`src/rtl/fetch_sequencer_pkg.sv`:
```
// Shared constants for the fetch sequencer: opcodes, FSM encoding, PC width.
// Optional branch support is selected with the FETCH_BRANCH_EN macro.
package fetch_sequencer_pkg;

    localparam int PC_W = 2;

    localparam logic [1:0] OP_INC = 2'b00;
    localparam logic [1:0] OP_NOP = 2'b01;
    localparam logic [1:0] OP_BRZ = 2'b10;
    localparam logic [1:0] OP_HLT = 2'b11;

    typedef enum logic [2:0] {
        S_IDLE   = 3'd0,
        S_FETCH  = 3'd1,
        S_DECODE = 3'd2,
        S_EXEC   = 3'd3,
        S_HALT   = 3'd4
    } state_t;

    localparam logic [7:0] RETIRED_MAX = 8'hFF;

    function automatic logic [7:0] sat_inc(input logic [7:0] v);
        return (v == RETIRED_MAX) ? v : v + 8'd1;
    endfunction

endpackage

```
`src/rtl/fetch_sequencer_pc_counter.sv`:
```
// Two-bit wrapping program counter with load and increment controls.
// Load takes priority over increment.
module pc_counter
    import fetch_sequencer_pkg::*;
(
    input  logic            clock,
    input  logic            reset,
    input  logic            load,
    input  logic            inc,
    input  logic [PC_W-1:0] target,
    output logic [PC_W-1:0] count
);

    logic [PC_W-1:0] count_q;
    logic [PC_W-1:0] count_d;

    always_comb begin
        count_d = count_q;
        if (load) begin
            count_d = target;
        end else if (inc) begin
            count_d = count_q + 1'b1;
        end
    end

    always_ff @(posedge clock) begin
        if (reset) begin
            count_q <= '0;
        end else begin
            count_q <= count_d;
        end
    end

    assign count = count_q;

endmodule

```
`src/rtl/fetch_sequencer.sv`:
```
// Non-overlapped FETCH/DECODE/EXECUTE sequencer for a 4-word, 2-bit RAM.
// Define FETCH_BRANCH_EN to make opcode 10 branch to 0 when status_in is low.
module fetch_sequencer
    import fetch_sequencer_pkg::*;
(
    input  logic            clock,
    input  logic            reset,
    input  logic            run,
    input  logic            halt_req,
    input  logic [1:0]      ram_instr,
    input  logic            status_in,
    output logic [PC_W-1:0] pc,
    output logic [1:0]      ir,
    output logic            exec_inc,
    output logic            busy,
    output logic            halted,
    output logic [7:0]      retired
);

    state_t     state_q, state_d;
    logic [1:0] ir_q, ir_d;
    logic [7:0] retired_q, retired_d;
    logic       exec_inc_q, exec_inc_d;
    logic       busy_q, busy_d;
    logic       halted_q, halted_d;
    logic       pc_load;
    logic       pc_inc;
    logic       br_taken;

`ifdef FETCH_BRANCH_EN
    assign br_taken = (ir_q == OP_BRZ) && !status_in;
`else
    logic unused_status;
    assign unused_status = status_in;
    assign br_taken      = 1'b0;
`endif

    always_comb begin
        state_d   = state_q;
        ir_d      = ir_q;
        retired_d = retired_q;
        pc_load   = 1'b0;
        pc_inc    = 1'b0;
        unique case (state_q)
            S_IDLE: begin
                if (run && !halt_req) state_d = S_FETCH;
            end
            S_FETCH: begin
                ir_d    = ram_instr;
                state_d = S_DECODE;
            end
            S_DECODE: state_d = S_EXEC;
            S_EXEC: begin
                retired_d = sat_inc(retired_q);
                if (ir_q == OP_HLT) begin
                    state_d = S_HALT;
                end else begin
                    pc_load = br_taken;
                    pc_inc  = !br_taken;
                    state_d = halt_req ? S_IDLE : S_FETCH;
                end
            end
            S_HALT: state_d = S_HALT;
            default: state_d = S_IDLE;
        endcase
        // Outputs are registered, so derive them from the next state.
        exec_inc_d = (state_q == S_DECODE) && (ir_q == OP_INC);
        busy_d     = (state_d == S_FETCH) || (state_d == S_DECODE)
                  || (state_d == S_EXEC);
        halted_d   = (state_d == S_HALT);
    end

    always_ff @(posedge clock) begin
        if (reset) begin
            state_q    <= S_IDLE;
            ir_q       <= OP_INC;
            retired_q  <= '0;
            exec_inc_q <= 1'b0;
            busy_q     <= 1'b0;
            halted_q   <= 1'b0;
        end else begin
            state_q    <= state_d;
            ir_q       <= ir_d;
            retired_q  <= retired_d;
            exec_inc_q <= exec_inc_d;
            busy_q     <= busy_d;
            halted_q   <= halted_d;
        end
    end

    pc_counter u_pc (
        .clock  (clock),
        .reset  (reset),
        .load   (pc_load),
        .inc    (pc_inc),
        .target ('0),
        .count  (pc)
    );

    assign ir       = ir_q;
    assign exec_inc = exec_inc_q;
    assign busy     = busy_q;
    assign halted   = halted_q;
    assign retired  = retired_q;

endmodule

```
`config.mk`:
```
export PLATFORM = asap7
export DESIGN_NAME = fetch_sequencer
export DESIGN_NICKNAME = d
export VERILOG_FILES = /design/src/rtl/fetch_sequencer_pkg.sv /design/src/rtl/fetch_sequencer_pc_counter.sv /design/src/rtl/fetch_sequencer.sv
export SDC_FILE = /design/constraint.sdc
export NUM_CORES = 1
export LEC_CHECK = 0
export ABC_AREA = 1
export BUFFER_PORTS_ARGS = -buffer_cell BUFx4_ASAP7_75t_R
export CAP_MARGIN = 5
export CORE_MARGIN = 2
export CORE_UTILIZATION = 49
export CORNER = BC
export DETAILED_ROUTE_END_ITERATION = 16
export PLACE_DENSITY = 0.84
export RECOVER_POWER = 25
export SYNTH_ARGS = -nofsm -noshare
export SYNTH_HDL_FRONTEND = slang
export SYNTH_SLANG_ARGS = --single-unit
```
`constraint.sdc`:
```
# times in ps, capacitances in fF
create_clock -name clock -period 170 [get_ports clock]
set_clock_uncertainty 10 [all_clocks]
set_input_delay 0 -clock clock [delete_from_list [all_inputs] [get_ports clock]]
set_output_delay 0 -clock clock [all_outputs]
set_load 3 [all_outputs]
```
`asap7_excerpts/config.mk`:
```
# Some lines of asap7/config.mk
# A value set with ?= is a default, which the design's own settings replace.
export DONT_USE_CELLS          = *x1p*_ASAP7* *xp*_ASAP7*
export DONT_USE_CELLS          += SDF* ICG*
export IO_PLACER_H             ?= M4
export IO_PLACER_V             ?= M5
export PLACE_DENSITY ?= 0.60
export MIN_ROUTING_LAYER       ?= M2
export MIN_CLK_ROUTING_LAYER   ?= M4
export MAX_ROUTING_LAYER       ?= M7
```
`asap7_excerpts/tech.lef`:
```
# Some lines of asap7/lef/asap7_tech_1x_201209.lef
LAYER M1
  TYPE ROUTING ;
  DIRECTION VERTICAL ;
  PITCH 0.036 ;
  WIDTH 0.018 ;
END M1
LAYER M2
  TYPE ROUTING ;
  DIRECTION HORIZONTAL ;
  WIDTH 0.018 ;
  PITCH 0.045 0.036 ;
END M2
LAYER M3
  TYPE ROUTING ;
  DIRECTION VERTICAL ;
  PITCH 0.036 ;
  WIDTH 0.018 ;
END M3
LAYER M4
  TYPE ROUTING ;
  DIRECTION HORIZONTAL ;
  PITCH 0.048 ;
  WIDTH 0.024 ;
END M4
LAYER M5
  TYPE ROUTING ;
  DIRECTION VERTICAL ;
  PITCH 0.048 ;
  WIDTH 0.024 ;
END M5
LAYER M6
  TYPE ROUTING ;
  DIRECTION HORIZONTAL ;
  PITCH 0.064 ;
  WIDTH 0.032 ;
END M6
LAYER M7
  TYPE ROUTING ;
  DIRECTION VERTICAL ;
  PITCH 0.064 ;
  WIDTH 0.032 ;
  TYPE ROUTING ;
  DIRECTION VERTICAL ;
END M7
# Some lines of asap7/lef/asap7sc7p5t_28_R_1x_220121a.lef
SITE asap7sc7p5t
  CLASS CORE ;
  SIZE 0.054 BY 0.270 ;
END asap7sc7p5t
```
`asap7_excerpts/setRC.tcl`:
```
# Some lines of asap7/setRC.tcl
# kohm/um and fF/um, for estimates until the routed wires are extracted.
set_layer_rc -layer M2 -resistance 4.62311E-02 -capacitance 1.84542E-01
set_layer_rc -layer M3 -resistance 3.63251E-02 -capacitance 1.53955E-01
set_layer_rc -layer M4 -resistance 2.03083E-02 -capacitance 1.89434E-01
set_layer_rc -layer M5 -resistance 1.93005E-02 -capacitance 1.71593E-01
set_layer_rc -layer M6 -resistance 1.18619E-02 -capacitance 1.76146E-01
set_layer_rc -layer M7 -resistance 1.25311E-02 -capacitance 1.47030E-01
set_wire_rc -signal -resistance 3.23151E-02 -capacitance 1.73323E-01
set_wire_rc -clock -resistance 5.13971E-02 -capacitance 1.44549E-01
```
`asap7_excerpts/cells.lib`:
```
/* Excerpt of the cell library that the flow read, with its values unchanged. Cells: for some kinds
   of gate, the type with the most total area after synthesis (run 1). Some cells of the worst setup
   path after synthesis (run 1) are included. Some of that path's arcs have their delay table, with
   only the index points near the path's slews and loads. The other tables are samples, cut to their
   first index points. All files have the units and conditions of the first. Other cells, attributes
   and tables are omitted. */
/* asap7/lib/NLDM/asap7sc7p5t_AO_RVT_FF_nldm_211120.lib.gz */
library (asap7sc7p5t_AO_RVT_FF_nldm_211120) {
  delay_model : table_lookup;
  capacitive_load_unit (1,ff);
  leakage_power_unit : "1pW";
  time_unit : "1ps";
  voltage_unit : "1V";
  nom_temperature : 0;
  nom_voltage : 0.77;
  operating_conditions (PVT_0P77V_0C) {
    process : 1;
    temperature : 0;
    voltage : 0.77;
  }
  cell (AOI21x1_ASAP7_75t_R) {
    area : 0.11664;
    leakage_power () {
      value : 80.7926;
    }
    pin (Y) {
      direction : output;
      function : "(!A1 * !B) + (!A2 * !B)";
    }
    pin (A1) {
      direction : input;
      capacitance : 1.23979;
    }
    pin (A2) {
      direction : input;
      capacitance : 1.08977;
    }
    pin (B) {
      direction : input;
      capacitance : 1.24162;
    }
  }
}
/* asap7/lib/NLDM/asap7sc7p5t_INVBUF_RVT_FF_nldm_220122.lib.gz */
library (asap7sc7p5t_INVBUF_RVT_FF_nldm_211120) {
  cell (INVx1_ASAP7_75t_R) {
    area : 0.04374;
    leakage_power () {
      value : 32.6162;
    }
    pin (Y) {
      direction : output;
      function : "!A";
    }
    pin (A) {
      direction : input;
      capacitance : 0.683716;
    }
  }
}
/* asap7/lib/NLDM/asap7sc7p5t_OA_RVT_FF_nldm_211120.lib.gz */
library (asap7sc7p5t_OA_RVT_FF_nldm_211120) {
  lu_table_template (delay_template_7x7_x1) {
    variable_1 : input_net_transition;
    variable_2 : total_output_net_capacitance;
  }
  cell (OA21x2_ASAP7_75t_R) {
    area : 0.10206;
    pin (Y) {
      direction : output;
      function : "(A1 * B) + (A2 * B)";
      timing () {
        related_pin : "A1";
        timing_sense : positive_unate;
        timing_type : combinational;
        cell_fall (delay_template_7x7_x1) {
          index_1 ("20, 40, 80");
          index_2 ("1.44, 2.88");
          values ( \
            "20.2547, 22.7275", \
            "23.7309, 26.284", \
            "29.0106, 31.7012" \
          );
        }
      }
    }
    pin (A1) {
      direction : input;
      capacitance : 0.618357;
    }
    pin (A2) {
      direction : input;
      capacitance : 0.64849;
    }
    pin (B) {
      direction : input;
      capacitance : 0.636321;
    }
  }
  cell (OAI21x1_ASAP7_75t_R) {
    area : 0.11664;
    pin (Y) {
      direction : output;
      function : "(!A1 * !A2) + (!B)";
      timing () {
        related_pin : "A1";
        timing_sense : negative_unate;
        timing_type : combinational;
        cell_fall (delay_template_7x7_x1) {
          index_1 ("20, 40");
          index_2 ("5.76, 11.52, 23.04");
          values ( \
            "18.9553, 30.5535, 53.5439", \
            "22.4005, 34.5899, 57.5673" \
          );
        }
      }
    }
    pin (A1) {
      direction : input;
      capacitance : 1.23921;
    }
    pin (A2) {
      direction : input;
      capacitance : 1.07892;
    }
    pin (B) {
      direction : input;
      capacitance : 1.37889;
    }
  }
}
/* asap7/lib/NLDM/asap7sc7p5t_SIMPLE_RVT_FF_nldm_211120.lib.gz */
library (asap7sc7p5t_SIMPLE_RVT_FF_nldm_250407) {
  lu_table_template (delay_template_7x7) {
    variable_1 : input_net_transition;
    variable_2 : total_output_net_capacitance;
  }
  cell (NAND2x1_ASAP7_75t_R) {
    area : 0.08748;
    cell_leakage_power : 73.0228;
    leakage_power () {
      value : 73.0228;
    }
    pin (Y) {
      direction : output;
      function : "(!A) + (!B)";
    }
    pin (A) {
      direction : input;
      capacitance : 1.07898;
    }
    pin (B) {
      direction : input;
      capacitance : 1.08055;
    }
  }
  cell (NAND2x2_ASAP7_75t_R) {
    area : 0.1458;
    pin (Y) {
      direction : output;
      function : "(!A) + (!B)";
      timing () {
        related_pin : "A";
        timing_sense : negative_unate;
        timing_type : combinational;
        cell_rise (delay_template_7x7) {
          index_1 ("10, 20, 40");
          index_2 ("2.88, 5.76, 11.52, 23.04");
          values ( \
            "11.3785, 15.3199, 23.0438, 38.3531", \
            "14.6549, 18.7669, 26.515, 41.8539", \
            "19.5022, 24.8643, 33.517, 48.88" \
          );
        }
      }
    }
    pin (A) {
      direction : input;
      capacitance : 2.09909;
    }
    pin (B) {
      direction : input;
      capacitance : 2.22176;
    }
  }
  cell (NOR2x2_ASAP7_75t_R) {
    area : 0.1458;
    pin (Y) {
      direction : output;
      function : "(!A * !B)";
      timing () {
        related_pin : "A";
        timing_sense : negative_unate;
        timing_type : combinational;
        cell_fall (delay_template_7x7) {
          index_1 ("20, 40, 80");
          index_2 ("2.88, 5.76, 11.52");
          values ( \
            "13.02, 16.8879, 23.7455", \
            "16.8085, 21.8272, 29.9906", \
            "21.8517, 28.4557, 39.1611" \
          );
        }
      }
      timing () {
        related_pin : "B";
        timing_sense : negative_unate;
        timing_type : combinational;
        cell_rise (delay_template_7x7) {
          index_1 ("10, 20, 40");
          index_2 ("1.44, 2.88");
          values ( \
            "7.48035, 9.57951", \
            "9.25752, 12.0381", \
            "11.6423, 15.2468" \
          );
        }
      }
    }
    pin (A) {
      direction : input;
      capacitance : 2.10831;
    }
    pin (B) {
      direction : input;
      capacitance : 2.22658;
    }
  }
}
/* asap7/lib/NLDM/asap7sc7p5t_SEQ_RVT_FF_nldm_220123.lib */
library (asap7sc7p5t_SEQ_RVT_FF_nldm_220123) {
  lu_table_template (delay_template_7x7) {
    variable_1 : input_net_transition;
    variable_2 : total_output_net_capacitance;
  }
  power_lut_template (passive_power_template_7x1) {
    variable_1 : input_transition_time;
  }
  cell (DFFHQNx1_ASAP7_75t_R) {
    area : 0.2916;
    leakage_power () {
      value : 150.698;
    }
    pin (QN) {
      direction : output;
      function : "IQN";
      timing () {
        related_pin : "CLK";
        timing_sense : non_unate;
        timing_type : rising_edge;
        cell_rise (delay_template_7x7) {
          index_1 ("5, 10");
          index_2 ("5.76, 11.52");
          values ( \
            "51.6495, 67.6078", \
            "53.2093, 69.1807" \
          );
        }
      }
    }
    pin (CLK) {
      direction : input;
      capacitance : 0.52201;
      internal_power () {
        when : "(!D * !QN)";
        fall_power (passive_power_template_7x1) {
          index_1 ("5, 10, 20");
          values ( \
            "0.729938, 0.724046, 0.718802" \
          );
        }
      }
    }
    pin (D) {
      direction : input;
      capacitance : 0.62135;
    }
    ff (IQN,IQNN) {
      clocked_on : "CLK";
      next_state : "!D";
    }
  }
}
```
; The excerpt's cells in the synthesized netlist (run 1)
[synth_cell_usage]
columns = cell_type, count, area_um2
row1 = DFFHQNx1, 17, 4.957
row2 = NAND2x1, 13, 1.137
row3 = AOI21x1, 9, 1.050
row4 = INVx1, 22, 0.962
row5 = OAI21x1, 8, 0.933
row6 = NOR2x2, 4, 0.583
row7 = OA21x2, 5, 0.510
row8 = NAND2x2, 1, 0.146
row9 = types not in the excerpt (16), 32, 3.441
row10 = all cells, 111, 13.720

; Worst setup path after synthesis (run 1), arc by arc
; OpenSTA, ideal clock, no wires.
[synth_launch]
path_kind = register to register
launch_clk_at_ps = 0.0
[synth_path_arcs]
columns = cell_type, pins, edge_in_out, input_transition_ps, load_fF, cell_delay_ps, out_arrival_ps
row1 = DFFHQNx1, CLK->QN, rise->rise, 0.0, 5.83, 50.3, 50.3
row2 = NOR2x2, A->Y, rise->fall, 42.4, 5.73, 22.2, 72.5
row3 = NAND2x2, A->Y, fall->rise, 26.0, 5.80, 20.6, 93.1
row4 = OAI21x1, A1->Y, rise->fall, 25.8, 6.03, 20.5, 113.6
row5 = OA21x2, A1->Y, fall->fall, 32.9, 2.22, 23.9, 137.5
row6 = NOR2x2, B->Y, fall->rise, 10.6, 0.62, 6.4, 143.8
[synth_capture]
arrival_ps = 143.8
required_ps = 144.9
path_slack_ps = 1.0

==> impl_metrics.tcl, run 1 <==
set metrics [dict create \
    die_height_um 9.29 \
    clock_latency_ps 33 \
    syn-num-nets 118 \
    syn_inst 111 \
    worst_setup_path_end_kind "register" \
    track_usage_pct 3.68 \
    synth_cell_types 24 \
    ant_nets 0 \
    final_layout_size_suffix_gt1_share_pct 40.4 \
    clock-sinks 17 \
    rr_startpoint "state_q[0]" \
    clk_pin_slew_ps 23 \
    ys_warn_count 1 \
    worstPathMaxFanout 8 \
    seq_area_frac_synth_pct 36.1 \
    cts_buffers 3 \
    post-route-min-period_ps 165 \
    antenna_cells 0 \
    vias_per_cell 5.19 \
    required_ps 187 \
    drt_iter0_drc 2 \
    setup_viol 0 \
    maxSlewHeadroom_pct 81.3 \
    hold_depth 6 \
    grt_max_degree 11 \
    finalHoldViolations 0 \
    worstMarginPinSlew_ps 59.8 \
    period_share_pct 96.9 \
    drc 0 \
    ir_drop_uv 7210 \
    holdCritPathClass "primary input to register" \
    htreeDepth 1 \
    power.density_nw_per_um2 17800 \
    overflow 0 \
    route.layer.m2.wl_um 108 \
    drv_slew 0 \
    gp_congestion 0.490 \
    total_power_mw 0.329 \
    cts_buffer_depth 2 \
    reg2reg_to "busy" \
    hold_start "halt_req" \
    syn_area_sq_um 13.7 \
    final_cell_mix "INVx1, BUFx4, DFFHQNx1, BUFx2, NAND2x1" \
    tns_ps 0 \
    wl_m4_um 19 \
    pin_count 22 \
    wl_um 254 \
    die_area_sq_um 86.3 \
    place_hpwl_um 203 \
    cts_root_buf "BUFx2" \
    postSynthAreaPerCell_sq_um 0.124 \
    status "completed" \
    drv_cap 0 \
    start_util_pct 51.1 \
    critPathKind "register to register" \
    cts_tree "done" \
    first_pass_iters 2 \
    holdPathEnd "state_q[0]" \
    worstPathArrival_ps 182 \
    final_common_cell "INVx1" \
    final_nets 159 \
    wl_per_cell_um 1.34 \
    m3_length_um 120 \
    portBuffers 20 \
    r2r_slack_ps 5 \
    max_freq_mhz 6070 \
    r2r_cells 6 \
    grt_pass1_vias 967 \
    core_sq_um 26.9 \
    rows 19 \
    place_ws_ps 5.47 \
    synth_seq_cells 17 \
    utilization_pct 68.7 \
    route.vias.total 980 \
    die_w_um 9.29 \
    rsz0062_at_grt "no" \
    setup.worst_path.start_class "register" \
    cts_resized 0 \
    grt_pass1_wl_um 424 \
    fin_ws_ps 5.21 \
    p_leak_nw 11.2 \
    syn_to_final_growth_pct 34.6 \
]
-- registers in the layout, indices dropped and copies added, names as in the netlist --
register and count:
u_pc.count 2, busy 1, ir 2, exec_inc 1
state_q 2, halted 1, retired 8
-- power by group --
part | internal [mW] | switching (mW)
Sequential | 0.158 | 0.00612
Clock | 0.0635 | 0.0501
Combinational | 0.0264 | 0.0248
-- logic make-up (layout without fill, tap and decap cells) --
kind of cell,after synthesis,in the layout,share of synthesized area (%)
xor+xnor,1,1,1.17
compound gates,26,26,22.6
buf+inv,28,68,10.5
simple gates,39,39,29.5
flops,17,17,36.1
-- layer usage --
layer / vias up / global-route usage [%] / share of wire, %
M3: 39 / 7.39 / 47
M4: 10 / 1.57 / 7.5
M5: 0 / 1.17 / 2.0
M1: 426 / - / -
M7: - / 0 / 0
M2: 505 / 7.68 / 43
M6: 0 / 0 / 0
-- area by class of cell --
| type | count | area [sq um] |
|---|---|---|
| clock buffer | 4 | 0.452 |
| fill | 142 | 8.40 |
| inverter | 25 | 1.14 |
| multi-input combinational | 66 | 7.32 |
| sequential | 17 | 4.96 |
| tap | 38 | 1.11 |
| timing repair buffer | 39 | 3.50 |
-- worst max path at each step --
stage,from,endpoint,slack (ps),cells past startpoint
after floorplan,retired[0],retired[4],1,5
after global placement,state_q[1],retired[4],8,6
after detailed placement,state_q[1],retired[4],5,6
after CTS,state_q[0],busy,5,6
after global routing,state_q[0],busy,1,6
final,state_q[0],busy,5,6
-- worst max-delay path: stages (launching register included) --
cell and delay [ps]:
DFFHQNx1 63, AND2x2 21, AND4x1 19, BUFx2 14
OAI21x1 6, BUFx2 17, NAND2x1 7
-- stage by stage --
stage / cell area (sq um) / hold WS (ps) / std cells
finish: 18.5 / 8.97 / 189
global placement: 16.9 / 9.36 / 170
detailed placement: 16.9 / 9.35 / 170
floorplan: 13.7 / -7.11 / 111
global route: 18.5 / 9.08 / 189
CTS: 18.4 / 8.19 / 188
-- synth_stat cells --
cell       n  area, sq um
AND4x1     2        0.204
NAND3x1    2        0.321
AND5x1     1        0.117
NAND2x1   13         1.14
BUFx2      1       0.0729
NOR3x1     2        0.321
INVx1     22        0.962
AND2x2     3        0.262
OA21x2     5        0.510
AOI211x1   1        0.175
AO31x2     1        0.233
AOI21x1    9         1.05
NOR2x2     4        0.583
BUFx6f     1        0.146
INVx2      3        0.175
NAND2x2    1        0.146
DFFHQNx1  17         4.96
XOR2x2     1        0.160
BUFx3      1       0.0875
OAI21x1    8        0.933
OR3x1      1       0.0875
AO32x1     1        0.117
NOR2x1    10        0.875
AO21x1     1       0.0875
-- what timing repair did --
item                                    CTS  global route
setup buffers                             0             1
hold buffers                             14             0
endpoints found under the setup margin    0             1
endpoints found under the hold margin    14             0
No activity file was read; power rests on OpenSTA's default activity.
==> run 2, diff against run 1 <==
--- a/config.mk
+++ b/config.mk
@@ -6,10 +6,12 @@
 export NUM_CORES = 1
 export LEC_CHECK = 0
 export ABC_AREA = 1
-export BUFFER_PORTS_ARGS = -buffer_cell BUFx4_ASAP7_75t_R
+export BUFFER_PORTS_ARGS = -buffer_cell BUFx2_ASAP7_75t_R
 export CAP_MARGIN = 5
+export CELL_PAD_IN_SITES_DETAIL_PLACEMENT = 1
+export CELL_PAD_IN_SITES_GLOBAL_PLACEMENT = 2
 export CORE_MARGIN = 2
-export CORE_UTILIZATION = 49
+export CORE_UTILIZATION = 31
 export CORNER = BC
 export DETAILED_ROUTE_END_ITERATION = 16
 export PLACE_DENSITY = 0.84
==> impl_metrics.tcl, run 2 (synthesis gave the netlist of run 1 again) <==
set metrics [dict create \
    status "completed" \
    die_area_sq_um 113 \
    finalHoldViolations 0 \
    clk_pin_slew_ps 22 \
    cp_num_buf_inv 0 \
    syn_to_final_growth_pct 30.9 \
    m3_length_um 138 \
    rsz0062_at_grt "no" \
    core_sq_um 42.7 \
    worstPathMaxFanout 6 \
    cts_buffer_depth 2 \
    final_common_cell "BUFx2" \
    max_freq_mhz 6180 \
    ir_drop_uv 2470 \
    portBuffers 20 \
    multi_input_area_sq_um 7.32 \
    cp-endpoint "retired[4]" \
    tns_ps 0 \
    cts_tree "done" \
    crit_start "retired[1]" \
    fill_cells 292 \
    setup.worst_path.start_class "register" \
    dpl.cell_count 181 \
    rr_startpoint "retired[1]" \
    final_nets 158 \
    cpMostUsedCell "NOR2x2" \
    route.vias.total 976 \
    slowest_delay_ps 50 \
    worst_setup_path_end_kind "register" \
    start_util_pct 32.1 \
    clock_latency_ps 32 \
    cts_buffers 3 \
    cp.depth 5 \
    grt_max_degree 10 \
    period_share_pct 95.1 \
    regArea_sq_um 4.97 \
    track_usage_pct 3.19 \
    ant_nets 0 \
    pin_count 22 \
    total_power_mw 0.291 \
    route.layer.m2.wl_um 117 \
    rows 24 \
    worstMarginPinSlew_ps 46.8 \
    gp_congestion 0.505 \
    final_layout_size_suffix_gt1_share_pct 40.7 \
    drt_iter0_drc 14 \
    cts_setup_buffers 0 \
    required_ps 185 \
    r2r_slack_ps 8 \
    grt_pass1_wl_um 472 \
    largest_register_ffs 8 \
    vias_per_cell 4.93 \
    wl_per_cell_um 1.41 \
    worstPathArrival_ps 177 \
    grt_pass1_vias 1068 \
    drc 0 \
    place_ws_ps 5.05 \
    fin_cells 198 \
    wl_um 280 \
    die_w_um 10.7 \
    setup_viol 0 \
    first_pass_iters 2 \
    critPathKind "register to register" \
    overflow 0 \
    drv_cap 0 \
    place_hpwl_um 228 \
    maxSlewHeadroom_pct 85.4 \
    die_height_um 10.7 \
    holdCritPathClass "primary input to register" \
    fin_ws_ps 8.31 \
    cts_root_buf "BUFx2" \
    cp_top_family "flip-flops" \
    post-route-min-period_ps 162 \
    drv_slew 0 \
    reg2reg_to "retired[4]" \
    final_cell_mix "BUFx2, INVx1, DFFHQNx1, NAND2x1, NOR2x1" \
    r2r_cells 5 \
    clock-sinks 17 \
    htreeDepth 1 \
    slowest_stage "DFFHQNx1" \
    antenna_cells 0 \
    wl_m4_um 19 \
    cp_cell_sequence "NOR2x2 > NAND2x2 > OAI21x1 > OA21x2 > NOR2x2" \
    p_leak_nw 10.3 \
    power.density_nw_per_um2 16200 \
]
==> run 2: cell count changes in the layout (fill, tap and decap cells not counted) <==
cell | before | now
BUFx12 | 1 | 0
BUFx2 | 17 | 37
DFFHQNx2 | 0 | 1
DFFHQNx1 | 17 | 16
BUFx4 | 20 | 0
==> run 2: worst register-to-register path, stage by stage (launching register included) <==
cell,delay [ps]
DFFHQNx1,50
NOR2x2,19
NAND2x2,21
OAI21x1,23
OA21x2,25
NOR2x2,7
==> run 2: layout make-up <==
cell class                 count  share of cell area [%]
multi-input combinational     66                    40.7
timing repair buffer          38                    15.8
tap                           48                    7.79
inverter                      25                    6.33
clock buffer                   4                    1.62
sequential                    17                    27.7
==> run 2: routing by layer <==
metal,global-route usage [%],up-vias,share of wire [%]
M1,-,424,-
M2,6.58,519,42
M3,6.72,25,49
M4,1.36,8,6.8
M5,0.700,0,1.8
M6,0,0,0
M7,0,-,0
==> run 2: power breakdown <==
group / internal (mW) / switching, mW
clock: 0.0315 / 0.0478
combinational: 0.0224 / 0.0250
sequential: 0.158 / 0.00622
==> run 2: timing repair <==
| item | 4_1_cts | 5_1_grt |
|---|---|---|
| hold buffers | 13 | 0 |
| endpoints found under the hold margin | 11 | 0 |
| gates resized for setup | 0 | 1 |
| endpoints found under the setup margin | 0 | 1 |
==> run 2: worst min path at each step <==
stage / slack, ps / cells past startpoint / to / from
after floorplan: -7 / 2 / ir[1] / ram_instr[1]
after global placement: 6 / 3 / ir[1] / ram_instr[1]
after detailed placement: 7 / 3 / ir[1] / ram_instr[1]
after CTS: 4 / 6 / ir[1] / ram_instr[1]
after global routing: 5 / 6 / ir[1] / ram_instr[1]
final: 4 / 6 / ir[1] / ram_instr[1]
==> run 2: stage by stage <==
stage          hold WS (ps)  util [%]  instance area (sq um)
2_1_floorplan         -7.11         -                   13.7
3_3_place_gp           6.38      39.1                   16.7
3_5_place_dp           6.76      39.1                   16.7
4_1_cts                3.74      42.0                   17.9
5_1_grt                4.53      42.1                   18.0
6_report               4.26      42.1                   18.0
